$ cat src/rtl/pwm_dac_driver_if.sv
// Sample handshake between the sine producer and the PWM DAC driver.
// The producer uses the master modport, the driver the slave modport.
interface pwm_dac_driver_if #(
    parameter int WIDTH = 10
);
    logic [WIDTH-1:0] in_sample;
    logic             in_valid;
    logic             in_ready;

    modport master (
        output in_sample,
        output in_valid,
        input  in_ready
    );

    modport slave (
        input  in_sample,
        input  in_valid,
        output in_ready
    );
endinterface

$ cat src/rtl/pwm_dac_driver.sv
// Single-pin PWM DAC: shadow-buffered samples, duty swapped only at period boundaries.
// Optional macro PWM_DAC_UNDERRUN_CNT_EN adds a saturating underrun counter with a clear input.
module pwm_dac_driver #(
    parameter int WIDTH    = 10,
    parameter int PRESCALE = 1
) (
    input  logic               clk,
    input  logic               rst,
    pwm_dac_driver_if.slave    bus,
    output logic               pwm_out,
    output logic               period_start,
    output logic               underrun,
    output logic               running
`ifdef PWM_DAC_UNDERRUN_CNT_EN
    ,
    input  logic               underrun_clr,
    output logic [15:0]        underrun_count
`endif
);

    localparam int PRE_W = (PRESCALE > 1) ? $clog2(PRESCALE) : 1;
    localparam logic [PRE_W-1:0] PRE_LAST = PRE_W'(PRESCALE - 1);
    localparam logic [WIDTH-1:0] CNT_LAST = '1;

    typedef enum logic {
        IDLE,
        RUN
    } state_t;

    state_t             state;
    logic [WIDTH-1:0]   cnt;
    logic [PRE_W-1:0]   pre;
    logic [WIDTH-1:0]   active;
    logic [WIDTH-1:0]   shadow;
    logic               shadow_full;

    logic tick;
    logic boundary;
    logic accept;

    // in_ready comes straight from the shadow_full flop, so the producer never
    // sees a combinational path from its own in_valid.
    assign bus.in_ready = ~shadow_full;
    assign accept       = bus.in_valid && !shadow_full;
    assign tick         = (pre == PRE_LAST);
    assign boundary     = (state == RUN) && tick && (cnt == CNT_LAST);

    always_ff @(posedge clk) begin
        if (rst) begin
            state        <= IDLE;
            cnt          <= '0;
            pre          <= '0;
            active       <= '0;
            shadow       <= '0;
            shadow_full  <= 1'b0;
            pwm_out      <= 1'b0;
            period_start <= 1'b0;
            underrun     <= 1'b0;
            running      <= 1'b0;
`ifdef PWM_DAC_UNDERRUN_CNT_EN
            underrun_count <= '0;
`endif
        end else begin
            // NOTE: all state here uses <= so every branch sees pre-edge values;
            // blocking assignments would make the result depend on statement order.
            period_start <= 1'b0;
            pwm_out      <= (state == RUN) && (cnt < active);

            case (state)
                IDLE: begin
                    cnt <= '0;
                    pre <= '0;
                    if (accept) begin
                        // First sample bypasses the shadow and starts period 1 at once.
                        active       <= bus.in_sample;
                        state        <= RUN;
                        running      <= 1'b1;
                        period_start <= 1'b1;
                    end
                end

                RUN: begin
                    pre <= tick ? '0 : pre + 1'b1;
                    if (tick) begin
                        cnt <= cnt + 1'b1;
                    end

                    if (boundary) begin
                        period_start <= 1'b1;
                        if (shadow_full) begin
                            active      <= shadow;
                            shadow_full <= 1'b0;
                        end else begin
                            // Repeat the last duty; a sample arriving now waits a full period.
                            underrun <= 1'b1;
                            if (accept) begin
                                shadow      <= bus.in_sample;
                                shadow_full <= 1'b1;
                            end
                        end
                    end else if (accept) begin
                        shadow      <= bus.in_sample;
                        shadow_full <= 1'b1;
                    end
                end

                default: state <= IDLE;
            endcase

`ifdef PWM_DAC_UNDERRUN_CNT_EN
            if (underrun_clr) begin
                underrun_count <= '0;
                underrun       <= 1'b0;
            end else if (boundary && !shadow_full && (underrun_count != 16'hFFFF)) begin
                underrun_count <= underrun_count + 16'd1;
            end
`endif
        end
    end

endmodule

$ cat src/flat_wrapper.sv
// flat-port wrapper written by rule: the top's interface ports become plain ports
module pwm_dac_driver_flat 
#(
    parameter int WIDTH    = 10,
    parameter int PRESCALE = 1
)
  (clk, rst, pwm_out, period_start, underrun, running, bus_in_sample, bus_in_valid, bus_in_ready);
  pwm_dac_driver_if #(.WIDTH(WIDTH)) bus_i ();
  input  logic clk;
  input  logic rst;
  output logic pwm_out;
  output logic period_start;
  output logic underrun;
  output logic running;
  input wire logic [$bits(bus_i.in_sample)-1:0] bus_in_sample;
  input wire logic [$bits(bus_i.in_valid)-1:0] bus_in_valid;
  output wire logic [$bits(bus_i.in_ready)-1:0] bus_in_ready;
  assign bus_i.in_sample = bus_in_sample;
  assign bus_i.in_valid = bus_in_valid;
  assign bus_in_ready = bus_i.in_ready;
  pwm_dac_driver #(.WIDTH(WIDTH), .PRESCALE(PRESCALE)) u_core (.clk(clk), .rst(rst), .bus(bus_i), .pwm_out(pwm_out), .period_start(period_start), .underrun(underrun), .running(running));
endmodule
$ cat config.mk
export PLATFORM = asap7
export DESIGN_NAME = pwm_dac_driver_flat
export DESIGN_NICKNAME = d
export VERILOG_FILES = /design/src/rtl/pwm_dac_driver_if.sv /design/src/rtl/pwm_dac_driver.sv /design/src/flat_wrapper.sv
export SDC_FILE = /design/constraint.sdc
export NUM_CORES = 1
export LEC_CHECK = 0
export ABC_AREA = 0
export CAP_MARGIN = 20
export CELL_PAD_IN_SITES_DETAIL_PLACEMENT = 1
export CELL_PAD_IN_SITES_GLOBAL_PLACEMENT = 1
export CORE_MARGIN = 1.2
export CORE_UTILIZATION = 49
export CORNER = TC
export CTS_CLUSTER_DIAMETER = 5
export DETAILED_ROUTE_END_ITERATION = 12
export DONT_BUFFER_PORTS = 1
export PLACE_DENSITY_LB_ADDON = 0.1
export SLEW_MARGIN = 20
export SYNTH_ARGS = -nofsm -noshare
export SYNTH_HDL_FRONTEND = slang
export SYNTH_SLANG_ARGS = --single-unit
$ cat constraint.sdc
# times in ps, capacitances in fF
create_clock -name clk -period 422 [get_ports clk]
set_clock_uncertainty 10 [all_clocks]
set_input_delay 105.5 -clock clk [delete_from_list [all_inputs] [get_ports clk]]
set_output_delay 105.5 -clock clk [all_outputs]
set_load 1 [all_outputs]
After elaboration in Yosys (flattened, before gate mapping)
Index checks and enable logic that the tools add are counted.
{ "op_classes": {"n_addsub": 2, "n_lt_le_gt_ge": 1, "n_eq_ne": 6, "muxes": 18, "n_bitwise": 3, "n_reduce_logical": 11} }
{ "ops": {"columns": ["op", "count"], "rows": [
  ["$mux 10", 7],
  ["$pmux 10 s2", 2],
  ["$add 10x1->10 const B", 1],
  ["$eq 10x10->1 const B", 1],
  ["$lt 10x10->1", 1],
  ["$ne 2x2->1 const B", 4],
  ["$mux 1", 7],
  ["$reduce_and 2->1", 3],
  ["$reduce_and 3->1", 2],
  ["$logic_and 1x1->1", 4],
  ["$pmux 1 s2", 2],
  ["$not 1->1", 3],
  ["$ne 2x1->1 const B", 1],
  ["$reduce_bool 2->1", 1],
  ["$add 1x1->1 const B", 1],
  ["$logic_not 1->1", 1]
]} }
{ "totals": {"reg_bits": 37, "in_bits": 13, "output_inout_bits": 5, "elab_cells": 51} }

Longest topological paths before layout
Gate-level depths: netlist of run 1.
{ "logic_depth": {"word_depth": 5, "depth_mapped": 7, "ltp_nobuf": 6} }

Worst setup path before layout of run 1
No wires, ideal clock.
{ "synth_timing": {"path_type": "register -> register", "start": "reg u_core.cnt[1]", "end": "reg u_core.active[3]", "setup_ps": 17.9, "t_arrival_ps": 302.0, "t_required_ps": 394.1, "setup_slack_ps": 92.0, "path_stages_with_launch": 8, "n_path_buf": 1, "synth_period_minus_slack_ps": 330.0, "cell_sequence": "DFFHQNx1 > OR5x1 > OR4x1 > NOR2x1 > AO32x1 > BUFx3 > OA211x2 > OA21x2"} }
{ "synth_between": {"elab_chain_len": 4} }
{ "synth_rtl": {"columns": ["element", "line_no", "rtl"], "rows": [
  ["start, declared", "pwm_dac_driver.sv:31", "logic [WIDTH-1:0] cnt;"],
  ["start signal, assigned", "pwm_dac_driver.sv:85", "cnt <= cnt + 1'b1;"],
  ["$eq 10x10->1", "pwm_dac_driver.sv:46", "assign boundary = (state == RUN) && tick && (cnt == CNT_LAST);"],
  ["$logic_and 1x1->1", "pwm_dac_driver.sv:46", null],
  ["$ne 2x2->1 (no line)", null, null],
  ["$reduce_and 3->1 (no line)", null, null],
  ["end signal, assigned", "pwm_dac_driver.sv:75", "active <= bus.in_sample;"],
  ["end signal, assigned", "pwm_dac_driver.sv:91", "active <= shadow;"],
  ["end, declared", "pwm_dac_driver.sv:33", "logic [WIDTH-1:0] active;"]
]} }
Every way passes these cells.
A chain may end at the register's enable or synchronous reset.

Final worst setup path of run 1
{ "layout_timing": {"start": "reg u_core.cnt[1]", "end": "reg u_core.active[6]"} }
The elaborated chain is that of the path after synthesis.

==> results of run 1 <==
## worst paths after layout
path,from,end,cells after the start
setup / recovery,u_core.cnt[1]$_SDFF_PP0_,u_core.active[6]$_SDFFE_PP0P_,7
hold / removal,rst,u_core.running$_SDFFE_PP0P_,1
setup reg to reg,u_core.cnt[1]$_SDFF_PP0_,u_core.active[6]$_SDFFE_PP0P_,7
hold reg to reg,u_core.running$_SDFFE_PP0P_,u_core.running$_SDFFE_PP0P_,1
## stage by stage
stage	hold WS [ps]	power [mW]	setup slack, ps	util	cell area (sq um)
final	22.89	0.2174	49.75	0.5575	26.42
after global routing	17.05	0.2238	39.50	0.5575	26.42
after CTS	21.72	0.2185	50.31	0.5575	26.42
after detailed placement	43.75	0.1452	54.13	0.5366	25.43
after global placement	41.83	0.1445	60.85	0.5366	25.43
after floorplan	40.97	0.1430	92.02	-	24.48
## kinds of logic after synthesis
logic type / Yosys count
adder cells (fa/ha/maj): 3
AO/OA/AOI/OAI: 48
XOR/XNOR: 3
buffers and inverters: 28
flip-flops: 36
AND/OR/NAND/NOR: 70
## state kept, by name, indices dropped and copies added (netlist names)
name                 flops
u_core.active           10
u_core.cnt              10
u_core.shadow           10
u_core.period_start      1
u_core.pwm_out           1
u_core.running           1
u_core.shadow_full       1
u_core.state             1
u_core.underrun          1
## final cells by class
class | count | share of cell area
sequential | 36 | 0.3974
inverter | 19 | 0.03146
clock inverter | 2 | 0.007174
tap | 50 | 0.05519
clock buffer | 6 | 0.03035
multi-input combinational | 124 | 0.4719
timing repair buffer | 2 | 0.006623
## cells in the mapped netlist, drive strengths merged
master and count:
XOR2 1, AND3 8, OA211 21, OR5 3
BUF 9, XNOR2 2, AO221 1, OR2 3
AO22 2, NOR2 14, OA22 1, DFFHQN 36
OR4 1, OAI21 1, NAND2 29, AO21 4
AND2 10, OA21 14, AOI21 2, MAJ 3
INV 19, OR3 2, AO32 2
## worst register-to-register path: cells and delay by family (launching register included)
| kind | cells | stage delay, ps |
|---|---|---|
| simple gates | 4 | 163 |
| buf+inv | 1 | 44 |
| compound gates | 2 | 78 |
| flops | 1 | 76 |
## metal layers
metal	vias to the layer above	routed length (um)	part of all wire
M1	637	-	-
M2	827	165	0.43
M3	47	183	0.47
M4	14	23	0.059
M5	0	16	0.041
M6	0	0	0
M7	-	0	0
## power by group through the flow
stage	combinational, mW	clock (mW)	sequential, mW
after global placement	0.0275	0	0.117
after CTS	0.0282	0.0778	0.113
after global routing	0.0297	0.0812	0.113
final	0.0279	0.0770	0.112
after floorplan	0.0266	0	0.116
after detailed placement	0.0281	0	0.117
==> reports/results.tsv, run 1 <==
stage	metric	value	unit
clocking	TritonCTS Buffers	5	
synth	XOR/XNOR Fraction of Synth Area	0.01965	
place	port bufs	0	
layout	Seq. cell area	10.50	sq um
timing	fin crit share	0.8821	
grt	largest net degree at the start of global routing	24	
synth	area share of the largest cell type after synthesis	0.4288	
grt	GR peak layer	M2	
setup_path	Crit path max-delay family	simple AND/OR/NAND/NOR gates	
timing	final hold violation count	0	
clocking	CTS resizes	0	
timing	Final Critical Period	372.3	ps
pwr	combinational share of power	0.128	
route	WL/cell	1.623	um
clocking	CTS tree	built	
route	vias	1525	
die	Ports	18	
setup_path	Worst Path Required	465	ps
grt	vias in the first global route	1476	
synth	main area contributors after synthesis	DFFHQNx1, NAND2x1, OA211x2	
route	DR pass1 iterations	2	
pwr	power density over the cells	8228	mW/mm^2
setup_path	max incr delay on CP	76	ps
layout	fillers	342	
timing	Slew headroom	0.4343	
pwr	Sw Ratio	0.2618	
pwr	Flop pwr share	0.517	
clocking	# clock sinks	36	
route	DRC	0	
die	Die Wd	9.468	um
synth	Compound-Gate Fraction of Synth Area	0.2192	
pwr	clock power share	0.354	
layout	most common cell after layout, fill and taps aside	DFFHQNx1	
setup_path	Critical Path AT	415	ps
synth	post-synth net total	201	
timing	Final Slew Violations	0	
setup_path	reg2reg setup slack	50	ps
clocking	clock slew at reported path FFs	41	ps
route	DRT Wirelength	388	um
hold_path	HP Class	in2reg	
grt	GR Layer Usage M3	0.1108	
layout	share of layout cells above drive strength 1	0.3439	
setup_path	crit end category	flip-flop	
layout	P&R area growth vs syn	7.921	%
outcome	status	complete, no violations	
layout	area of the multi-input gates	12.47	sq um
layout	Finished Layout Cells	239	
place	dpl cells	231	
pwr	Sw Pwr	0.05692	mW
layout	fin nets	201	
place	GPL Wtd Cong	0.4952	
grt	first-pass GRT wire length	656	um
clocking	clock tree buffer depth	2	
pwr	Pint	0.1604	mW
clocking	clock latency on the worst-skew pair	56	ps
setup_path	CP Launch Type	flip-flop	
place	dpl hpwl	294.9	um
route	DRT iter0 DRCs	23	
die	Row Count	25	
die	core area	47.39	sq um
timing	max frequency	2686	MHz
synth	Seq cells post-synth	36	
synth	area leader, netlist	DFFHQNx1	
clocking	htree depth	2	
pwr	peak supply drop	1.853	mV
die	Die ar.	89.64	sq um
synth	synth unique cells	24	
clocking	postcts setup bufs	0	
run	Max Cap Viol	0	
setup_path	crit-path cells	OR5x1 > OR4x1 > NOR2x1 > AO32x1 > BUFx3 > NOR2x1 > OA21x2	
die	starting density of the core	0.5166	
clocking	post-cts hold buffer count	0	
synth	syn_area_per_cell	0.1302	sq um
synth	Synth Cell Area	24.48	sq um
timing	# setup viols final	0	
grt	M2 Use GR	0.1222	
synth	synth warn	1	
setup_path	WP buf/inv	1	
grt	GR Util All Layers	0.05788	
grt	M4 usage	0.02759	
setup_path	CP most frequent cell	NOR2x1	
route	vias per cell	6.381	
pwr	leakage	22.92	nW
setup_path	CP max FO	11	
setup_path	Crit-path slowest cell	DFFHQNx1	
synth	adder-cell area share of the yosys netlist	0.01608	
setup_path	CP Class	reg2reg	
clocking	Clock Tree Root	BUFx2	
layout	most frequent cells in the layout	DFFHQNx1, NAND2x1, OA211x2	
synth	largest family of logic cells by synthesized area	simple AND/OR/NAND/NOR gates	
timing	Least-Margin Pin Slew	181.0	ps
grt	total grt overflow	0	
route	Post-DRT Antenna Nets	0	
layout	diodes inserted	0	
timing	RSZ-0062 raised after global routing	no	
synth	Simple-Gate Fraction of Synth Area	0.2543	
die	Die H	9.468	um
synth	synthesized instance count	188	
synth	Seq/Total Area, Yosys	0.4288	
timing	Setup TNS	0	ps
Note: power is estimated with default switching activity, not from simulation.
==> run 2: changes to the inputs <==
==> constraint.sdc (replaced) <==
# times in ps, capacitances in fF
create_clock -name clk -period 360 [get_ports clk]
set_clock_uncertainty 10 [all_clocks]
set_input_delay 90 -clock clk [delete_from_list [all_inputs] [get_ports clk]]
set_output_delay 90 -clock clk [all_outputs]
set_load 1 [all_outputs]
==> run 2 against run 1 <==
Net effect:
- first-iteration DRC count up 4.3%
- flip-flop and latch count unchanged
- worst setup slack worse by 38 ps
- sequential share of layout area down 0.28 points
- die area unchanged
- via count up 5.3%
- worst hold slack worse by 8.8 ps
- maximum frequency up 6.9%
- critical path type unchanged
- largest power group unchanged
==> reports/results.tsv, run 2 (synthesized netlist as in run 1, its figures left out) <==
stage	metric	value	unit	change
outcome	status	complete, no violations		unchanged
layout	most frequent cells in the layout	DFFHQNx1, NAND2x1, OA211x2		unchanged
die	Die ar.	89.64	sq um	unchanged
timing	Final Slew Violations	0		unchanged
grt	first-pass GRT wire length	716	um	was 656 um
clocking	clock latency on the worst-skew pair	52	ps	was 56 ps
timing	Slew headroom	0.4437		was 0.4343
setup_path	Crit-path slowest cell	DFFHQNx1		unchanged
layout	fillers	328		was 342
hold_path	hold worst-path end	u_core.shadow_full$_SDFFE_PP0P_		was u_core.running$_SDFFE_PP0P_
route	Top Layer Used	M5		unchanged
place	area post-placement	25.95	sq um	was 25.43 sq um
die	Die H	9.468	um	unchanged
place	port bufs	0		unchanged
timing	final hold violation count	0		unchanged
route	DRT iter0 DRCs	24		was 23
pwr	peak supply drop	1.549	mV	was 1.853 mV
clocking	# clock sinks	36		unchanged
hold_path	Min-Delay Path Depth	1		unchanged
run	Max Cap Viol	0		unchanged
timing	Setup TNS	0	ps	unchanged
clocking	clock slew at reported path FFs	33	ps	was 41 ps
setup_path	path depth of the worst reg2reg path	7		unchanged
hold_path	hold path start	rst		unchanged
pwr	Tot Pwr	0.2315	mW	was 0.2174 mW
route	vias per cell	6.582		was 6.381
route	M2 Wirelength	166	um	was 165 um
setup_path	CP Launch Type	flip-flop		unchanged
grt	GR Util All Layers	0.06287		was 0.05788
grt	vias in the first global route	1635		was 1476
clocking	htree depth	2		unchanged
setup_path	crit path launch	u_core.cnt[0]$_SDFF_PP0_		was u_core.cnt[1]$_SDFF_PP0_
timing	# setup viols final	0		unchanged
clocking	postcts setup bufs	0		unchanged
setup_path	CP max FO	13		was 11
setup_path	Critical Path AT	387	ps	was 415 ps
layout	diodes inserted	0		unchanged
timing	Least-Margin Pin Slew	178.0	ps	was 181.0 ps
layout	biggest regs	u_core.active (10), u_core.cnt (10), u_core.shadow (10)		unchanged
die	starting density of the core	0.5166		unchanged
setup_path	Worst Path Required	398	ps	was 465 ps
place	GPL Wtd Cong	0.5366		was 0.4952
route	vias	1606		was 1525
layout	P&R area growth vs syn	8.695	%	was 7.921%
timing	Final Critical Period	348.3	ps	was 372.3 ps
setup_path	Reg2Reg Capture Point	u_core.active[5]$_SDFFE_PP0P_		was u_core.active[6]$_SDFFE_PP0P_
clocking	TritonCTS Buffers	5		unchanged
clocking	clock tree buffer depth	2		unchanged
setup_path	CP Class	reg2reg		unchanged
route	DRT Wirelength	430	um	was 388 um
clocking	post-cts hold buffer count	0		unchanged
setup_path	crit end category	flip-flop		unchanged
die	Ports	18		unchanged
layout	share of layout cells above drive strength 1	0.3660		was 0.3439
route	Post-DRT Antenna Nets	0		unchanged
route	M4 WL	29	um	was 23 um
layout	fin nets	207		was 201
die	Die Wd	9.468	um	unchanged
route	DRC	0		unchanged
grt	total grt overflow	0		unchanged
die	Row Count	25		unchanged
setup_path	reg2reg start	u_core.cnt[0]$_SDFF_PP0_		was u_core.cnt[1]$_SDFF_PP0_
hold_path	HP Class	in2reg		unchanged
timing	RSZ-0062 raised after global routing	no		unchanged
route	DR pass1 iterations	4		was 2
place	dpl cells	237		was 231
setup_path	max incr delay on CP	74	ps	was 76 ps
layout	final core occ	0.5615		was 0.5575
pwr	power density over the cells	8700	mW/mm^2	was 8228 mW/mm^2
die	core area	47.39	sq um	unchanged
route	wire length on M3	214	um	was 183 um
timing	max frequency	2871	MHz	was 2686 MHz
setup_path	CP most frequent cell	NOR2x1		unchanged
layout	Finished Layout Cells	244		was 239
setup_path	reg2reg setup slack	12	ps	was 50 ps
layout	post-route cell area	26.61	sq um	was 26.42 sq um
route	WL/cell	1.762	um	was 1.623 um
clocking	CTS tree	built		unchanged
layout	most common cell after layout, fill and taps aside	DFFHQNx1		unchanged
place	dpl hpwl	324.3	um	was 294.9 um
setup_path	crit-path cells	OR5x1 > OR4x1 > NOR2x1 > AO32x2 > BUFx3 > NOR2x1 > OA21x2		was OR5x1 > OR4x1 > NOR2x1 > AO32x1 > BUFx3 > NOR2x1 > OA21x2
clocking	Clock Tree Root	BUFx2		unchanged
timing	fin crit share	0.9675		was 0.8821
clocking	CTS resizes	1		was 0
grt	largest net degree at the start of global routing	24		unchanged
pwr	leakage	23.58	nW	was 22.92 nW
## run 2: layout make-up
cell class	count	area, sq um	area share
Multi-Input combinational cell	124	12.48	0.4690
Sequential cell	36	10.50	0.3945
Tap cell	50	1.458	0.05479
Inverter	19	0.8311	0.03123
Timing Repair Buffer	8	0.6998	0.02630
Clock buffer	7	0.6415	0.02411
## run 2: routing by layer
metal  track usage  vias to the layer above
M4         0.02897                       20
M5         0.02391                        0
M2          0.1224                      883
M6               0                        0
M1               -                      648
M3          0.1302                       55
M7               0                        -
## run 2: metrics by stage
step	setup slack, ps	hold slack [ps]
after CTS	11.31	13.13
after detailed placement	1.624	43.66
after floorplan	30.02	40.97
after global routing	1.320	9.195
after global placement	8.652	41.89
final	11.71	14.06
## run 2: report_power, final
| part | internal, mW | switching, mW | total, mW |
|---|---|---|---|
| Clock | 0.0285 | 0.0375 | 0.0660 |
| Combinational | 0.0177 | 0.0158 | 0.0335 |
| Sequential | 0.126 | 0.00582 | 0.132 |
| Total | 0.172 | 0.0591 | 0.231 |
## run 2: how the worst max path moves through the flow
| stage | end | slack (ps) | cells after the start |
|---|---|---|---|
| final | u_core.active[5]$_SDFFE_PP0P_ | 12 | 7 |
| after global routing | u_core.active[6]$_SDFFE_PP0P_ | 1 | 7 |
| after CTS | u_core.active[5]$_SDFFE_PP0P_ | 11 | 7 |
| after detailed placement | u_core.active[5]$_SDFFE_PP0P_ | 2 | 7 |
| after global placement | u_core.active[0]$_SDFFE_PP0P_ | 9 | 7 |
| after floorplan | u_core.active[3]$_SDFFE_PP0P_ | 30 | 7 |
## run 2: critical path, delay by kind of cell (launching register included)
family / cells / cell delay, ps
compound gates: 2 / 77
buf+inv: 1 / 38
flops: 1 / 74
simple gates: 4 / 144
==> run 3: changes to the inputs <==
--- a/config.mk
+++ b/config.mk
@@ -10,8 +10,9 @@
 export CELL_PAD_IN_SITES_DETAIL_PLACEMENT = 1
 export CELL_PAD_IN_SITES_GLOBAL_PLACEMENT = 1
 export CORE_MARGIN = 1.2
-export CORE_UTILIZATION = 49
+export CORE_UTILIZATION = 51
 export CORNER = TC
+export CTS_BUF_LIST = BUFx8_ASAP7_75t_R
 export CTS_CLUSTER_DIAMETER = 5
 export DETAILED_ROUTE_END_ITERATION = 12
 export DONT_BUFFER_PORTS = 1
==> run 3 against run 2 <==
Net effect:
- routed wire length down 4.0%
- largest cell class unchanged
- critical path type unchanged
- flip-flop and latch count unchanged
- total power up 17%
==> reports/results.tsv, run 3 (synthesized netlist as in run 1, its figures left out) <==
stage	metric	value	unit	change
die	Ports	18		unchanged
die	Die ar.	87.01	sq um	was 89.64 sq um
grt	first-pass GRT wire length	703	um	was 716 um
setup_path	path depth of the worst reg2reg path	7		unchanged
timing	# setup viols final	0		unchanged
route	vias	1589		was 1606
route	DRT iter0 DRCs	29		was 24
grt	M2 Use GR	0.1275		was 0.1224
clocking	clock tree buffer depth	2		unchanged
setup_path	Reg2Reg Capture Point	u_core.active[1]$_SDFFE_PP0P_		was u_core.active[5]$_SDFFE_PP0P_
grt	GR Layer Usage M3	0.1251		was 0.1302
timing	Final Critical Period	339.7	ps	was 348.3 ps
route	Post-DRT Antenna Nets	0		unchanged
outcome	status	complete, no violations		unchanged
timing	RSZ-0062 raised after global routing	no		unchanged
layout	most frequent cells in the layout	DFFHQNx1, NAND2x1, OA211x2		unchanged
route	vias per cell	6.486		was 6.582
layout	biggest regs	u_core.active (10), u_core.cnt (10), u_core.shadow (10)		unchanged
hold_path	HP Class	in2reg		unchanged
layout	fillers	339		was 328
setup_path	CP Class	reg2reg		unchanged
setup_path	crit path launch	u_core.cnt[0]$_SDFF_PP0_		unchanged
layout	P&R area growth vs syn	11.43	%	was 8.695%
grt	GR Util All Layers	0.06194		was 0.06287
run	Max Cap Viol	0		unchanged
layout	diodes inserted	0		unchanged
clocking	CTS tree	built		unchanged
timing	Least-Margin Pin Slew	176.8	ps	was 178.0 ps
route	WL/cell	1.686	um	was 1.762 um
place	dpl hpwl	309.2	um	was 324.3 um
place	GPL Wtd Cong	0.5197		was 0.5366
clocking	TritonCTS Buffers	5		unchanged
clocking	# clock sinks	36		unchanged
die	starting density of the core	0.5288		was 0.5166
grt	largest net degree at the start of global routing	24		unchanged
timing	Setup TNS	0	ps	unchanged
layout	share of layout cells above drive strength 1	0.3692		was 0.3660
setup_path	reg2reg start	u_core.cnt[0]$_SDFF_PP0_		unchanged
grt	GR peak layer	M2		was M3
grt	vias in the first global route	1558		was 1635
setup_path	crit end category	flip-flop		unchanged
setup_path	Worst setup endpoint	u_core.active[1]$_SDFFE_PP0P_		was u_core.active[5]$_SDFFE_PP0P_
clocking	htree depth	2		unchanged
timing	final hold violation count	0		unchanged
timing	fin crit share	0.9436		was 0.9675
die	Die Wd	9.328	um	was 9.468 um
clocking	Clock Tree Root	BUFx8		was BUFx2
pwr	power density over the cells	9968	mW/mm^2	was 8700 mW/mm^2
pwr	leakage	24.65	nW	was 23.58 nW
layout	final core occ	0.5893		was 0.5615
layout	fin nets	208		was 207
grt	total grt overflow	0		unchanged
die	core area	46.29	sq um	was 47.39 sq um
timing	Slew headroom	0.4474		was 0.4437
setup_path	CP max FO	14		was 13
route	DR pass1 iterations	2		was 4
grt	M4 usage	0.02844		was 0.02897
setup_path	CP Launch Type	flip-flop		unchanged
timing	Final Slew Violations	0		unchanged
setup_path	reg2reg setup slack	20	ps	was 12 ps
layout	most common cell after layout, fill and taps aside	DFFHQNx1		unchanged
clocking	clock latency on the worst-skew pair	48	ps	was 52 ps
place	port bufs	0		unchanged
setup_path	Critical Path AT	372	ps	was 387 ps
clocking	post-cts hold buffer count	0		unchanged
route	DRT Wirelength	413	um	was 430 um
timing	max frequency	2944	MHz	was 2871 MHz
clocking	clock slew at reported path FFs	15	ps	was 33 ps
pwr	peak supply drop	2.447	mV	was 1.549 mV
route	DRC	0		unchanged
clocking	postcts setup bufs	0		unchanged
die	Die H	9.328	um	was 9.468 um
die	Row Count	25		unchanged
setup_path	Worst Path Required	392	ps	was 398 ps
-- run 3: changes by cell type in the layout (fill, tap and decap cells not counted), sizes merged --
| cell | delta |
|---|---|
| BUF | +1 |
-- run 3: worst min path at each step --
stage / from / endpoint / slack [ps] / cells past startpoint
after floorplan: u_core.running$_SDFFE_PP0P_ / u_core.running$_SDFFE_PP0P_ / 41 / 1
after global placement: u_core.running$_SDFFE_PP0P_ / u_core.running$_SDFFE_PP0P_ / 42 / 1
after detailed placement: u_core.running$_SDFFE_PP0P_ / u_core.running$_SDFFE_PP0P_ / 44 / 1
after CTS: rst / u_core.shadow_full$_SDFFE_PP0P_ / 24 / 1
after global routing: rst / u_core.running$_SDFFE_PP0P_ / 23 / 1
final: rst / u_core.running$_SDFFE_PP0P_ / 24 / 1
-- run 3: layer usage --
layer | vias to the layer above | wire (um) | part of all wire
M5 | 0 | 15 | 0.036
M7 | - | 0 | 0
M6 | 0 | 0 | 0
M4 | 12 | 27 | 0.065
M2 | 868 | 164 | 0.40
M3 | 59 | 205 | 0.50
M1 | 650 | - | -
-- run 3: layout make-up --
type	count	area, sq um	area share
clock buffers	7	1.225	0.04490
inverters	19	0.8311	0.03046
multi-input cells	124	12.48	0.4575
flip-flops and latches	36	10.50	0.3848
well taps	50	1.458	0.05345
repair buffers	9	0.7873	0.02886
-- run 3: critical path, cell delays in order (launching register included) --
cell	delay, ps
DFFHQNx1	69
OR5x1	54
OR4x1	50
NOR2x1	27
AO32x2	53
BUFx3	32
NOR2x1	12
OA21x2	25
-- run 3: metrics by stage --
stage / worst slack, ps / instance area [sq um] / hold slack, ps / total power, mW / cells
CTS: 4.997 / 27.26 / 24.20 / 0.2728 / 245
global placement: 11.84 / 26.04 / 41.81 / 0.1698 / 238
floorplan: 30.02 / 24.48 / 40.97 / 0.1677 / 188
global route: 9.907 / 27.28 / 23.27 / 0.2787 / 245
finish: 20.31 / 27.28 / 23.93 / 0.2719 / 245
detailed placement: 5.875 / 26.04 / 43.92 / 0.1707 / 238
-- run 3: what timing repair did --
| item | CTS | global route |
|---|---|---|
| hold endpoints to repair | 0 | 0 |
| gates resized for setup | 0 | 1 |
| endpoints found under the setup margin | 0 | 8 |
-- run 3: power breakdown --
group	internal [mW]	switching, mW	total [mW]	leakage (nW)
combinational	0.0180	0.0157	0.0337	15.0
sequential	0.128	0.00570	0.133	8.01
clock	0.0657	0.0390	0.105	1.67
